==> config.mk <==
export PLATFORM = ihp-sg13g2
export DESIGN_NAME = vp_gray
export DESIGN_NICKNAME = d
export VERILOG_FILES = /design/src/rtl/vp_gray.sv
export SDC_FILE = /design/constraint.sdc
export NUM_CORES = 1
export LEC_CHECK = 0
export ABC_AREA = 1
export CORE_AREA = 30 30 131 134
export DETAILED_ROUTE_END_ITERATION = 8
export DIE_AREA = 0 0 161 164
export DONT_BUFFER_PORTS = 1
export PLACE_DENSITY = 0.77
export SYNTH_ARGS = -nofsm -noshare
export SYNTH_HDL_FRONTEND = slang
export SYNTH_SLANG_ARGS = --single-unit
==> constraint.sdc <==
create_clock -name i_clk -period 1.65 [get_ports i_clk]
set_input_delay 0 -clock i_clk [delete_from_list [all_inputs] [get_ports i_clk]]
set_output_delay 0 -clock i_clk [all_outputs]
set_load 0.02 [all_outputs]
==> src/rtl/vp_gray.sv <==
// RGB444 to gray conversion stage: two-stage elastic pipeline with valid/ready on
// both sides, plus an output column counter that flags end-of-line.
module vp_gray #(
  parameter int DW = 12,
  parameter int RL = 640
) (
  input  logic                  i_clk,
  input  logic                  i_rstn,
  output logic                  o_data_ready,
  input  logic                  i_data_valid,
  input  logic [DW-1:0]         i_data,
  input  logic                  i_data_ready,
  output logic                  o_data_valid,
  output logic [DW-1:0]         o_data,
  output logic                  o_eol,
  output logic [$clog2(RL)-1:0] o_col
);

  localparam int CW = $clog2(RL);
  localparam logic [CW-1:0] LAST_COL = CW'(RL - 1);

  logic          s1_valid;
  logic          s2_valid;
  logic          s1_adv;
  logic          s2_adv;
  logic [11:0]   prod_r;
  logic [11:0]   prod_g;
  logic [11:0]   prod_b;
  logic [11:0]   luma_sum;
  logic [3:0]    luma;
  logic [CW-1:0] col_next;

  assign s2_adv       = !s2_valid || i_data_ready;
  assign s1_adv       = !s1_valid || s2_adv;
  assign o_data_ready = s1_adv;
  assign o_data_valid = s2_valid;

  // Weights sum to 256, so the top nibble of the sum is already the 4-bit luma.
  assign luma_sum = prod_r + prod_g + prod_b;
  assign luma     = luma_sum[11:8];

  // Products are held at 12 bits because the green term reaches 150*15 = 2250.
  always_ff @(posedge i_clk or negedge i_rstn) begin
    if (!i_rstn) begin
      s1_valid <= 1'b0;
      prod_r   <= '0;
      prod_g   <= '0;
      prod_b   <= '0;
    end else if (s1_adv) begin
      s1_valid <= i_data_valid;
      if (i_data_valid) begin
        prod_r <= 12'd77  * {8'd0, i_data[11:8]};
        prod_g <= 12'd150 * {8'd0, i_data[7:4]};
        prod_b <= 12'd29  * {8'd0, i_data[3:0]};
      end
    end
  end

  always_ff @(posedge i_clk or negedge i_rstn) begin
    if (!i_rstn) begin
      s2_valid <= 1'b0;
      o_data   <= '0;
      o_col    <= '0;
      o_eol    <= 1'b0;
      col_next <= '0;
    end else if (s2_adv) begin
      s2_valid <= s1_valid;
      if (s1_valid) begin
        o_data   <= DW'({luma, luma, luma});
        o_col    <= col_next;
        o_eol    <= (col_next == LAST_COL);
        col_next <= (col_next == LAST_COL) ? '0 : col_next + 1'b1;
      end
    end
  end

endmodule

==> Yosys cells after proc, flatten, opt, wreduce, memory -nomap -nowiden <==
Index checks and enable logic that the tools add are counted.
{ "totals": {"input_bits": 16, "elab_cells": 23, "output_inout_bits": 25, "ff_bits": 66} }
{ "op_classes": {"multipliers": 3, "mux": 1, "reduce_logical": 6, "addsub": 3, "eq_ne": 1} }
{ "op_table": {"columns": ["operator", "n"], "rows": [
  ["multiplier 7 x 4 -> 11 bit, first input constant", 2],
  ["adder 11 x 12 -> 12 bit", 1],
  ["adder 12 x 9 -> 12 bit", 1],
  ["adder 10 x 1 -> 10 bit, second input constant", 1],
  ["== test 10 bit, second input constant", 1],
  ["2-to-1 mux 10 bit", 1],
  ["multiplier 5 x 4 -> 9 bit, first input constant", 1],
  ["AND reduction 2 bit", 2],
  ["zero test 1 bit", 2],
  ["logical OR 1 bit", 2]
]} }

==> Longest topological paths before layout <==
Gate-level depths: netlist of run 1.
{ "logic_depth": {"ltp_word": 4, "ltp_mapped": 18, "depth_no_buf": 18} }

==> Worst setup path before layout of run 1 <==
OpenSTA, ideal clock, no wires.
{ "synth_timing": {"path_type": "register to register", "startpoint": "register prod_r[7]", "endpoint": "register o_data[10]", "arrival_time_ns": 1.056, "required_ns": 1.533, "setup_slack_ns": 0.477, "n_path_buf": 0, "path_stages_with_launch": 14, "path_cell_list": "dfrbpq_1 xnor2_1 xnor2_1 or2_1 nand3_1 nor3_2 nand2_1 nand2_2 nand2_2 nand3_1 nand2_2 nand2_2 nand3_1 nand2_1"} }
{ "synth_via": {"elab_chain_len": 2} }
{ "synth_lines": {"columns": ["element", "line_no", "source"], "rows": [
  ["start: declaration", "26", "logic [11:0] prod_r;"],
  ["start signal: assignment", "52", "prod_r <= 12'd77 * {8'd0, i_data[11:8]};"],
  ["adder 11 x 12 -> 12 bit", "39", "assign luma_sum = prod_r + prod_g + prod_b;"],
  ["adder 12 x 9 -> 12 bit", "39", null],
  ["end signal: assignment", "69", "o_data <= DW'({luma, luma, luma});"],
  ["end: declaration", "14", "output logic [DW-1:0] o_data,"]
]} }
No other way between the ends.
A chain may end at the register's enable or synchronous reset.

==> Final worst setup path of run 1 <==
{ "layout_timing": {"startpoint": "register s2_valid, in the netlist o_data_valid", "endpoint": "register prod_b[4]"} }
{ "layout_via": {"elab_chain_len": 4} }
{ "layout_lines": {"columns": ["element", "line_no", "source"], "rows": [
  ["start: declaration", "23", "logic s2_valid;"],
  ["start signal: assignment", "67", "s2_valid <= s1_valid;"],
  ["zero test 1 bit", "33", "assign s2_adv = !s2_valid || i_data_ready;"],
  ["logical OR 1 bit", "33", null],
  ["logical OR 1 bit", "34", "assign s1_adv = !s1_valid || s2_adv;"],
  ["AND reduction 2 bit (no source line)", null, null],
  ["end signal: assignment", "54", "prod_b <= 12'd29 * {8'd0, i_data[3:0]};"],
  ["end: declaration", "28", "logic [11:0] prod_b;"]
]} }
No other way between the ends.

==> key figures, run 1 <==
Floorplanning
  – Io pins: 41
  – Starting density of the core: just under 60%
  – Die area: 26400 sq um
  – Tap cells: 0
  – Site Rows: 27
  – Floorplan Core Area: 10200 sq um
  – Height of the die: 164 microns
  – Horizontal extent of the die: 161 microns

Drt
  – Violation count after the first detailed-routing iteration: 126
  – Residual DRC: 0
  – Post-DRT Antenna Nets: 0
  – Wire length on Metal3: 4.40 mm
  – Vias post-DR: between 2000 and 3000
  – Total iterations of the first detailed-routing run: 4
  – Wire length per cell after detailed routing: 20.8 microns
  – Vias per inst: 5.82
  – Wl on Metal2: 5.29 mm
  – Metal4 wire len: 288 microns
  – DRT Wirelength: 9.98 mm

Worst setup path
  – Largest incremental delay on the critical path: 0.38 ns
  – Cell repeated most along the worst path: sg13g2_buf_1
  – Worst path depth: 7
  – Largest fanout on the critical path: 8
  – Required arrival time at the worst endpoint: 1.87 ns
  – Nature of the critical path startpoint: register
  – Worst path buffer plus inverter count: 3
  – Slowest stage cell on the critical path: sg13g2_dlygate4sd3_1
  – Classification of the worst setup path: reg2reg
  – Critical Path End Type: register
  – Cell-by-cell trace of the critical path: nand3_1 > nand2_1 > buf_1 > buf_1 > a21oi_1 > a22oi_1 > dlygate4sd3_1
  – Arrival @ worst endpoint: 1.75 ns
  – Register-to-Register Path Depth: 7
  – Top cell family by delay on the critical path: buffers and inverters

Job
  – MaxCap Viol Count: 0

Timing
  – Max-fanout violation count: 1
  – Final Cycle Share: around 93%
  – # setup viols final: 0
  – Max-slew violations: 0
  – Worst slew margin relative to its limit: 88.5%
  – RSZ-0062 raised after global routing: false
  – Final hold violation count: 0
  – Setup total negative slack: 0 ns
  – Fin Clk Skew: 0.00396 ns
  – Transition at the pin with the smallest max-transition slack: 0.288 ns
  – F_max: 0.650 GHz
  – Min Tclk post-route: approximately 1.5 ns

Synthesis
  – Total of flip-flops plus latches after synthesis: between 50 and 60
  – Main flop type after synthesis: sg13g2_dfrbpq_1
  – Multiplexer share of the synthesized area: less than 1%
  – Per-instance average area after synthesis: between 10 and 15 sq um
  – Yosys warning count: 1
  – Sequential cell area fraction in the yosys report: 47.8%
  – Largest area contributor in the netlist: sg13g2_dfrbpq_1
  – Parity-gate share of the synthesized area counting xor and xnor cells: 7.32%
  – Compound-Gate Fraction of Synth Area: 13.9%
  – Cell count after synthesis: 426
  – Largest family of logic cells by synthesized area: simple AND/OR/NAND/NOR gates
  – Fraction of post-synthesis cell area in the top cell type by area: a little under half
  – Area share of and/or/nand/nor cells after synthesis: 22.8%
  – Number of library cell types mapped by synthesis: 23
  – Synth Net Count: about 440
  – Dominant cells by area after synthesis: sg13g2_dfrbpq_1, sg13g2_nand2_1, sg13g2_o21ai_1, sg13g2_xnor2_1, sg13g2_inv_1
  – Area of the mapped netlist: 5950 sq um

Power and ir drop
  – PwrDens: 705 nW/um^2
  – Peak ir drop on the vdd network: 8.73 mV
  – Leakage power figure: 257 nW

Cells and area
  – Share of post-route cells with drive strength above 1: 5.41%
  – Most common library cell in the layout ignoring fill and taps: sg13g2_nand2_1
  – Layout fillers: 518
  – Highest-count cells in the layout ignoring fill and taps: sg13g2_nand2_1, sg13g2_inv_1, sg13g2_dfrbpq_1
  – Number of nets in the layout: 493
  – Core Util, Final: 66.4%
  – Total inserted antenna cells: 0
  – Area growth, synth to finish: 14.4%

CTS
  – Number of H-tree levels: 4
  – Clock slew at the register clock pins of the worst setup and hold paths: 0.03 ns
  – Clock tree from TritonCTS: done
  – Clk root buf: sg13g2_buf_4
  – Sinks on Clock Net: 58
  – TritonCTS buffer count: 17
  – Deepest clock path buffer count: 2
  – Worst skew pair latency: 0.33 ns
  – Post-CTS repair timing setup buffer count: 0

Global route
  – Combined global-route utilization of all metal layers: roughly 5.2%
  – Antenna violations before repair: 0
  – Wire length of the first global-routing pass: 15.8 mm
  – Largest net degree at the start of global routing: 59
  – Remaining global-route overflow: 0
  – Vias in the first global route: 2767

Hold path
  – Worst hold-check path type: in2reg
  – Hold Path Cell Cnt: 3

Outcome
  – Failing checks: fanout limit
  – Outcome: finished with violations

Placement
  – Sum of net half-perimeters after detailed placement: 7.16 mm
  – Port Buffers: 0
  – Final weighted congestion in routability-driven placement: 0.503
## state kept, by name, summed over array words and instances (netlist names)
name / flops
prod_g: 11
prod_r: 11
col_next: 10
o_col: 10
prod_b: 9
o_data: 4
o_data_valid: 1
o_eol: 1
s1_valid: 1
## repair_timing
action | CTS | global route
hold buffers | 23 | 0
hold endpoints to repair | 93 | 0
resized for setup | 0 | 1
setup endpoints to repair | 0 | 1
## path summary, 6_finish.rpt
kind,to,start,slack [ns]
max in group asynchronous,prod_r[5],i_rstn,0.81
max reg2reg,prod_b[4],o_data_valid,0.11
min,prod_r[1],i_data_valid,0.02
min in group asynchronous,o_data[9],i_rstn,0.48
min reg2reg,col_next[1],col_next[1],0.29
max,prod_b[4],o_data_valid,0.11
## cell usage after synthesis (4+ instances only)
library cell / count
sg13g2_inv_1: 58
sg13g2_buf_1: 16
sg13g2_nor2b_1: 6
sg13g2_nand3_1: 17
sg13g2_nor3_1: 6
sg13g2_xor2_1: 4
sg13g2_xnor2_1: 26
sg13g2_a21oi_1: 34
sg13g2_nand2b_1: 6
sg13g2_o21ai_1: 45
sg13g2_nor2_1: 40
sg13g2_nand2_2: 5
sg13g2_a22oi_1: 8
sg13g2_nand2_1: 82
sg13g2_dfrbpq_1: 58
## cells by family (layout without fill, tap and decap cells)
kind of cell	count (synthesis)	after routing
compound gates	89	89
xor+xnor	30	30
buf+inv	77	132
flops	58	58
mux	1	1
simple gates	171	171
## area by class of cell
cell class | count | area (sq um) | share of cell area, %
clock buffers | 17 | 392 | 5.76
flip-flops and latches | 58 | 2840 | 41.8
clock inverters | 6 | 32.7 | 0.480
repair buffers | 50 | 572 | 8.40
multi-input cells | 291 | 2640 | 38.8
inverters | 59 | 323 | 4.75
## routing by layer
layer   vias to the layer above  track usage, %  part of all wire [%]
Metal3                       58            8.37                    44
Metal5                        -               0                     0
Metal4                        0          0.0174                   2.9
Metal1                     1509               -                     -
Metal2                     1233            13.0                    53
## worst min-delay path, stage by stage
cell	delay (ns)
sg13g2_nand2_1	0.09
sg13g2_buf_1	0.16
sg13g2_o21ai_1	0.07
## power by group
part	internal (mW)	switching [mW]
clock network	0.740	0.408
registers	2.37	0.328
logic	0.418	0.533
## stage by stage
stage | hold slack, ns | setup WS (ns) | power (mW) | cell area, sq um | instances
2_1_floorplan | 0.0970 | 0.477 | 3.42 | 5950 | 426
3_3_place_gp | 0.119 | 0.387 | 3.55 | 5920 | 424
3_5_place_dp | 0.119 | 0.339 | 3.59 | 5920 | 424
4_1_cts | 0.0127 | 0.0695 | 4.82 | 6720 | 470
5_1_grt | 0.0310 | 0.0165 | 5.04 | 6800 | 481
6_report | 0.0194 | 0.112 | 4.79 | 6800 | 481
(Power assumes the default switching activity.)
==> inputs of run 2 (changes only) <==
- CORE_AREA: 30 30 131 134 -> 30 30 146 149
- DIE_AREA: 0 0 161 164 -> 0 0 176 179
- PLACE_DENSITY: 0.77 -> unset
==> run 2 against run 1 <==
  * The flow still finishes with violations (fanout limit)
  * Global-route usage shrank 0.73 points
  * Critical path type is now in2reg
  * Highest routed layer unchanged
  * Sequential share of layout area is 0.32 points lower
  * Wire length up 4.1%
  * Clock skew increased by 0.0023 ns
==> key figures, run 2 (synthesis gave the netlist of run 1 again) <==
Timing
  – Final Cycle Share: 93.2% (about the same)
  – # setup viols final: 0 (unchanged)
  – Max-fanout violation count: 1 (unchanged)
  – Final hold violation count: 0 (unchanged)
  – Max-slew violations: 0 (unchanged)
  – Worst slew margin relative to its limit: 88.6% (was 88.5%)
  – Setup slack after layout: 0.113 ns (was 0.112 ns)
  – Min Tclk post-route: 1.54 ns (about the same)
  – Fin Clk Skew: 0.00628 ns (was 0.00396 ns)
  – F_max: 0.651 GHz (was 0.650 GHz)
  – RSZ-0062 raised after global routing: true (was false)
  – Transition at the pin with the smallest max-transition slack: 0.287 ns (was 0.288 ns)

Power and ir drop
  – Reported net switching power: 1.26 mW (was 1.27 mW)
  – PwrDens: 700 nW/um^2 (was 705 nW/um^2)
  – Peak ir drop on the vdd network: 13.2 mV (was 8.73 mV)
  – Leakage power figure: 457 nW (was 257 nW)
  – Total internal power: 3.53 mW (was 3.52 mW)
  – Clk pwr share: 23.8% (was 23.9%)
  – Switching part of the total power: 26.4% (was 26.5%)
  – Fraction of power consumed by sequential logic: 56.2% (about the same)
  – Part of the power in combinational logic: 20.0% (was 19.8%)

Cells and area
  – Core Util, Final: 50.6% (was 66.4%)
  – Most common library cell in the layout ignoring fill and taps: sg13g2_nand2_1 (unchanged)
  – Share of post-route cells with drive strength above 1: 5.80% (was 5.41%)
  – Biggest registers after layout: prod_g: 11 flops, prod_r: 11 flops (unchanged)
  – Number of nets in the layout: 495 (was 493)
  – Total inserted antenna cells: 0 (unchanged)
  – Highest-count cells in the layout ignoring fill and taps: sg13g2_nand2_1, sg13g2_inv_1, sg13g2_dfrbpq_1 (unchanged)
  – Area growth, synth to finish: 15.3% (was 14.4%)

Worst setup path
  – Cell-by-cell trace of the critical path: dlygate4sd3_1 > inv_1 > nor2_2 > nor2_1 > nor3_1 > o21ai_1 > dlygate4sd3_1 > a22oi_1 > dlygate4sd3_1 (was nand3_1 > nand2_1 > buf_1 > buf_1 > a21oi_1 > a22oi_1 > dlygate4sd3_1)
  – Slowest stage cell on the critical path: sg13g2_dlygate4sd3_1 (unchanged)
  – Nature of the critical path startpoint: primary input (was register)
  – Register-to-Register Path Depth: 7 (unchanged)
  – Worst setup slack for register-to-register paths: 0.13 ns (was 0.11 ns)
  – Classification of the worst setup path: in2reg (was reg2reg)
  – Critical R2R Capture: prod_g[11] (was prod_b[4])
  – Required arrival time at the worst endpoint: 1.86 ns (was 1.87 ns)
  – Critical Path End Type: register (unchanged)
  – R2R Path Start: o_data_valid (unchanged)
  – Cell repeated most along the worst path: sg13g2_dlygate4sd3_1 (was sg13g2_buf_1)
  – Largest fanout on the critical path: 5 (was 8)
  – Arrival @ worst endpoint: 1.75 ns (about the same)
  – Largest incremental delay on the critical path: 0.39 ns (was 0.38 ns)

CTS
  – Clock slew at the register clock pins of the worst setup and hold paths: 0.03 ns (about the same)
  – Clock tree from TritonCTS: done (unchanged)
  – TritonCTS buffer count: 17 (unchanged)
  – Deepest clock path buffer count: 2 (unchanged)
  – Number of H-tree levels: 4 (unchanged)
  – Sinks on Clock Net: 58 (unchanged)
  – Clk root buf: sg13g2_buf_4 (unchanged)
  – Post-CTS repair timing setup buffer count: 0 (unchanged)
  – Worst skew pair latency: 0.33 ns (about the same)

Drt
  – Residual DRC: 0 (unchanged)
  – DRT Wirelength: 10.4 mm (was 9.98 mm)
  – Wire length on Metal3: 4.37 mm (was 4.40 mm)
  – Wire length per cell after detailed routing: 21.5 microns (was 20.8 microns)
  – Violation count after the first detailed-routing iteration: 136 (was 126)
  – Wl on Metal2: 5.74 mm (was 5.29 mm)
  – Total iterations of the first detailed-routing run: 6 (was 4)
  – Metal4 wire len: 275 microns (was 288 microns)
  – Post-DRT Antenna Nets: 0 (unchanged)
  – Vias per inst: 5.80 (was 5.82)
  – Uppermost layer routed: Metal4 (unchanged)
  – Vias post-DR: 2800 (unchanged)

Outcome
  – Failing checks: fanout limit (unchanged)
  – Outcome: finished with violations (unchanged)

Global route
  – Combined global-route utilization of all metal layers: 4.48% (was 5.21%)
  – Vias in the first global route: 2659 (was 2767)
  – Remaining global-route overflow: 0 (unchanged)
  – Antenna violations before repair: 0 (unchanged)
  – Wire length of the first global-routing pass: 15.9 mm (was 15.8 mm)
  – Largest net degree at the start of global routing: 59 (unchanged)

Hold path
  – Worst hold-check path type: in2reg (unchanged)
  – Worst hold endpoint: o_data_valid (was prod_r[1])
  – Hold Path Cell Cnt: 4 (was 3)
  – Start point of the worst min-delay path: i_data_ready (was i_data_valid)

Job
  – MaxCap Viol Count: 0 (unchanged)

Floorplanning
  – Starting density of the core: 43.9% (was 58.1%)
  – Height of the die: 179 microns (was 164 microns)
  – Io pins: 41 (unchanged)
  – Die area: 31500 sq um (was 26400 sq um)
  – Site Rows: 31 (was 27)
  – Horizontal extent of the die: 176 microns (was 161 microns)
  – Tap cells: 0 (unchanged)
  – Floorplan Core Area: 13600 sq um (was 10200 sq um)

Placement
  – Port Buffers: 0 (unchanged)
  – Setup slack at placement: 0.337 ns (was 0.339 ns)
  – Sum of net half-perimeters after detailed placement: 7.46 mm (was 7.16 mm)
  – Final weighted congestion in routability-driven placement: 0.495 (was 0.503)
[run 2: cell types whose count changed in the layout (fill, tap and decap cells not counted)]
| cell | delta |
|---|---|
| sg13g2_nand2_2 | +1 |
| sg13g2_dfrbpq_2 | +1 |
| sg13g2_buf_1 | -2 |
| sg13g2_nand2_1 | -1 |
| sg13g2_dfrbpq_1 | -1 |
| sg13g2_dlygate4sd3_1 | +4 |
[run 2: worst max path at each step]
stage	start	end	slack [ns]
6_report	i_data[1]	prod_b[7]	0.11
4_1_cts	o_data_valid	prod_g[11]	0.03
2_1_floorplan	prod_r[7]	o_data[10]	0.48
5_1_grt	o_data_valid	prod_g[11]	-0.008
3_5_place_dp	prod_r[7]	o_data[10]	0.34
3_3_place_gp	prod_r[7]	o_data[10]	0.38
[run 2: power by group through the flow]
stage / clock (mW) / sequential [mW] / combinational, mW
after detailed placement: 0 / 2.73 / 0.867
after global placement: 0 / 2.72 / 0.849
after global routing: 1.23 / 2.74 / 1.08
after floorplan: 0 / 2.59 / 0.828
final: 1.14 / 2.69 / 0.960
after CTS: 1.16 / 2.72 / 0.955
[run 2: repair_timing]
action | CTS | global route
hold buffers | 27 | 0
resized for setup | 0 | 3
setup endpoints to repair | 0 | 3
hold endpoints to repair | 91 | 0
[run 2: stage by stage]
step                      std cells  TNS [ns]  hold slack, ns  area (sq um)  power (mW)
after floorplan                 426         0          0.0970          5950        3.42
after global placement          423         0           0.116          5910        3.57
after detailed placement        423         0           0.118          5910        3.60
after CTS                       473         0           0.186          6780        4.84
after global routing            483  -0.00756           0.183          6860        5.05
final                           483         0           0.197          6860        4.80
[run 2: critical path: cells and delay by family]
| family | cells | cell delay (ns) |
|---|---|---|
| and+or+nand+nor | 3 | 0.36 |
| AOI/OAI and AO/OA | 2 | 0.16 |
| buffers and inverters | 4 | 1.25 |
[run 2: cell type report]
| cell class | count | area (sq um) |
|---|---|---|
| clock buffers | 17 | 392 |
| clock inverters | 6 | 32.7 |
| fillers | 790 | 6700 |
| inverters | 59 | 323 |
| multi-input cells | 291 | 2650 |
| flip-flops and latches | 58 | 2840 |
| repair buffers | 52 | 622 |
[run 2: layer usage]
metal   GRT usage [%]  up-vias
Metal5              0        -
Metal4         0.0289        0
Metal3           6.82       51
Metal2           11.7     1239
Metal1              -     1510
==> inputs of run 3 (changes only) <==
- CELL_PAD_IN_SITES_DETAIL_PLACEMENT: unset -> 1
- CELL_PAD_IN_SITES_GLOBAL_PLACEMENT: unset -> 2
- CORE_AREA: 30 30 146 149 -> 30 30 153 156
- DIE_AREA: 0 0 176 179 -> 0 0 183 186
- PLACE_DENSITY_LB_ADDON: unset -> 0.1
==> run 3 against run 2 <==
  * Clock-buffer cell count is the same
  * Critical endpoint unchanged
  * Fmax about the same
  * Highest routed layer unchanged
  * Final area decreased by 0.32%
  * The run still ends with fanout limit unresolved
  * Sequential share of layout area rose by 0.11 points
  * Global-route usage up 0.26 points
  * Register-to-register slack improved by 0.03 ns
  * Sequential power barely moved
  * Wire length increased by 12%
  * Setup slack about the same
  * Via count grew 0.57%
  * Combinational power rose by 2.4%
  * Final cell count decreased by 0.41%
==> key figures, run 3 (synthesis gave the netlist of run 1 again) <==
Outcome
  – Outcome: finished with violations (unchanged)
  – Failing checks: fanout limit (unchanged)

Job
  – MaxCap Viol Count: 0 (unchanged)

Power and ir drop
  – Fraction of power consumed by sequential logic: 55.7% (was 56.2%)
  – Total internal power: 3.53 mW (about the same)
  – Reported net switching power: 1.30 mW (was 1.26 mW)
  – Total power: 4.83 mW (was 4.80 mW)
  – Clk pwr share: 24.0% (was 23.8%)
  – Peak ir drop on the vdd network: 9.10 mV (was 13.2 mV)
  – Switching part of the total power: 27.0% (was 26.4%)
  – PwrDens: 707 nW/um^2 (was 700 nW/um^2)
  – Leakage power figure: 517 nW (was 457 nW)
  – Part of the power in combinational logic: 20.3% (was 20.0%)

Drt
  – Post-DRT Antenna Nets: 0 (unchanged)
  – Residual DRC: 0 (unchanged)
  – Vias post-DR: 2816 (was 2800)
  – Vias per inst: 5.85 (was 5.80)
  – Violation count after the first detailed-routing iteration: 84 (was 136)
  – Total iterations of the first detailed-routing run: 4 (was 6)
  – DRT Wirelength: 11.7 mm (was 10.4 mm)
  – Wire length per cell after detailed routing: 24.2 microns (was 21.5 microns)

Global route
  – Antenna violations before repair: 0 (unchanged)
  – Largest net degree at the start of global routing: 59 (unchanged)
  – Combined global-route utilization of all metal layers: 4.74% (was 4.48%)
  – Vias in the first global route: 3006 (was 2659)
  – Remaining global-route overflow: 0 (unchanged)
  – Wire length of the first global-routing pass: 18.3 mm (was 15.9 mm)

Worst setup path
  – Largest incremental delay on the critical path: 0.38 ns (was 0.39 ns)
  – Cell repeated most along the worst path: sg13g2_dlygate4sd3_1 (unchanged)
  – Critical Path End Type: register (unchanged)
  – Cell-by-cell trace of the critical path: dlygate4sd3_1 > inv_1 > nor2_2 > nor2_1 > nor3_1 > o21ai_1 > dlygate4sd3_1 > a22oi_1 > dlygate4sd3_1 (unchanged)
  – Required arrival time at the worst endpoint: 1.86 ns (about the same)
  – Classification of the worst setup path: in2reg (unchanged)
  – Nature of the critical path startpoint: primary input (unchanged)
  – Largest fanout on the critical path: 5 (unchanged)
  – Slowest stage cell on the critical path: sg13g2_dlygate4sd3_1 (unchanged)
  – Register-to-Register Path Depth: 8 (was 7)
  – Arrival @ worst endpoint: 1.74 ns (was 1.75 ns)

Cells and area
  – Highest-count cells in the layout ignoring fill and taps: sg13g2_nand2_1, sg13g2_inv_1, sg13g2_dfrbpq_1 (unchanged)
  – Total inserted antenna cells: 0 (unchanged)
  – Number of nets in the layout: 493 (was 495)
  – Area growth, synth to finish: 14.9% (was 15.3%)
  – Most common library cell in the layout ignoring fill and taps: sg13g2_nand2_1 (unchanged)
  – Biggest registers after layout: prod_g: 11 flops, prod_r: 11 flops (unchanged)
  – Share of post-route cells with drive strength above 1: 6.03% (was 5.80%)

Timing
  – Worst slew margin relative to its limit: 88.3% (was 88.6%)
  – # setup viols final: 0 (unchanged)
  – Transition at the pin with the smallest max-transition slack: 0.292 ns (was 0.287 ns)
  – Final hold violation count: 0 (unchanged)
  – Setup total negative slack: 0 ns (unchanged)
  – Final Cycle Share: 93.2% (about the same)
  – Max-slew violations: 0 (unchanged)
  – RSZ-0062 raised after global routing: false (was true)
  – Max-fanout violation count: 1 (unchanged)
  – Min Tclk post-route: 1.54 ns (about the same)
  – Fin Clk Skew: 0.00433 ns (was 0.00628 ns)
  – F_max: 0.651 GHz (about the same)

Floorplanning
  – Height of the die: 186 microns (was 179 microns)
  – Starting density of the core: 39.0% (was 43.9%)
  – Site Rows: 33 (was 31)
  – Tap cells: 0 (unchanged)
  – Floorplan Core Area: 15300 sq um (was 13600 sq um)
  – Die area: 34000 sq um (was 31500 sq um)
  – Horizontal extent of the die: 183 microns (was 176 microns)
  – Io pins: 41 (unchanged)

CTS
  – Post-CTS repair timing setup buffer count: 0 (unchanged)
  – Number of H-tree levels: 4 (unchanged)
  – Sinks on Clock Net: 58 (unchanged)
  – Clock slew at the register clock pins of the worst setup and hold paths: 0.03 ns (about the same)
  – Clk root buf: sg13g2_buf_4 (unchanged)
  – Clock tree from TritonCTS: done (unchanged)
  – TritonCTS buffer count: 17 (unchanged)
  – Worst skew pair latency: 0.32 ns (was 0.33 ns)
  – Deepest clock path buffer count: 2 (unchanged)

Hold path
  – Hold Path Cell Cnt: 4 (unchanged)
  – Worst hold-check path type: in2reg (unchanged)

Placement
  – Final weighted congestion in routability-driven placement: 0.499 (was 0.495)
  – Sum of net half-perimeters after detailed placement: 8.42 mm (was 7.46 mm)
  – Port Buffers: 0 (unchanged)
-- run 3: per-layer routing --
| metal | global-route usage [%] | wire length (microns) | vias up |
|---|---|---|---|
| Metal2 | 11.2 | 6030 | 1296 |
| Metal4 | 0 | 66 | 0 |
| Metal1 | - | - | 1509 |
| Metal5 | 0 | 0 | - |
| Metal3 | 8.12 | 5560 | 11 |
-- run 3: final timing paths --
check / from / end / slack, ns
setup / recovery: i_data[1] / prod_b[7] / 0.11
hold / removal: i_data[10] / prod_r[4] / 0.01
setup reg to reg: o_data_valid / prod_b[6] / 0.16
hold reg to reg: col_next[5] / col_next[5] / 0.28
max in group asynchronous: i_rstn / col_next[8] / 0.66
min in group asynchronous: i_rstn / prod_r[7] / 0.26
-- run 3: what timing repair did --
| item | CTS | global route |
|---|---|---|
| hold buffers | 26 | 0 |
| resized for setup | 0 | 3 |
| endpoints found under the setup margin | 0 | 3 |
| endpoints found under the hold margin | 90 | 0 |
-- run 3: power by group through the flow --
| stage | registers (mW) | logic (mW) | clock network (mW) |
|---|---|---|---|
| 4_1_cts | 2.72 | 0.989 | 1.19 |
| 5_1_grt | 2.75 | 1.13 | 1.25 |
| 3_5_place_dp | 2.73 | 0.903 | 0 |
| 6_report | 2.69 | 0.983 | 1.16 |
| 3_3_place_gp | 2.72 | 0.881 | 0 |
| 2_1_floorplan | 2.59 | 0.828 | 0 |
-- run 3: per-stage QoR --
stage | std cells | utilization [%] | setup slack (ns) | hold slack [ns] | cell area, sq um
floorplan | 426 | - | 0.477 | 0.0970 | 5950
global placement | 422 | 38.7 | 0.327 | 0.122 | 5910
detailed placement | 422 | 38.7 | 0.269 | 0.127 | 5910
CTS | 471 | 44.2 | 0.00391 | 0.0176 | 6760
global route | 481 | 44.8 | 0.0141 | 0.0304 | 6840
finish | 481 | 44.8 | 0.113 | 0.0126 | 6840
-- run 3: final cells by class --
type | count | area (sq um)
fill | 1095 | 8430
sequential | 58 | 2840
multi-input combinational | 291 | 2650
timing repair buffer | 50 | 602
clock buffer | 17 | 392
inverter | 59 | 323
clock inverter | 6 | 32.7
-- run 3: worst max-delay path, delay by kind of cell --
family,cells,cell delay [ns]
AO/OA/AOI/OAI,2,0.14
buffers and inverters,4,1.25
AND/OR/NAND/NOR,3,0.34
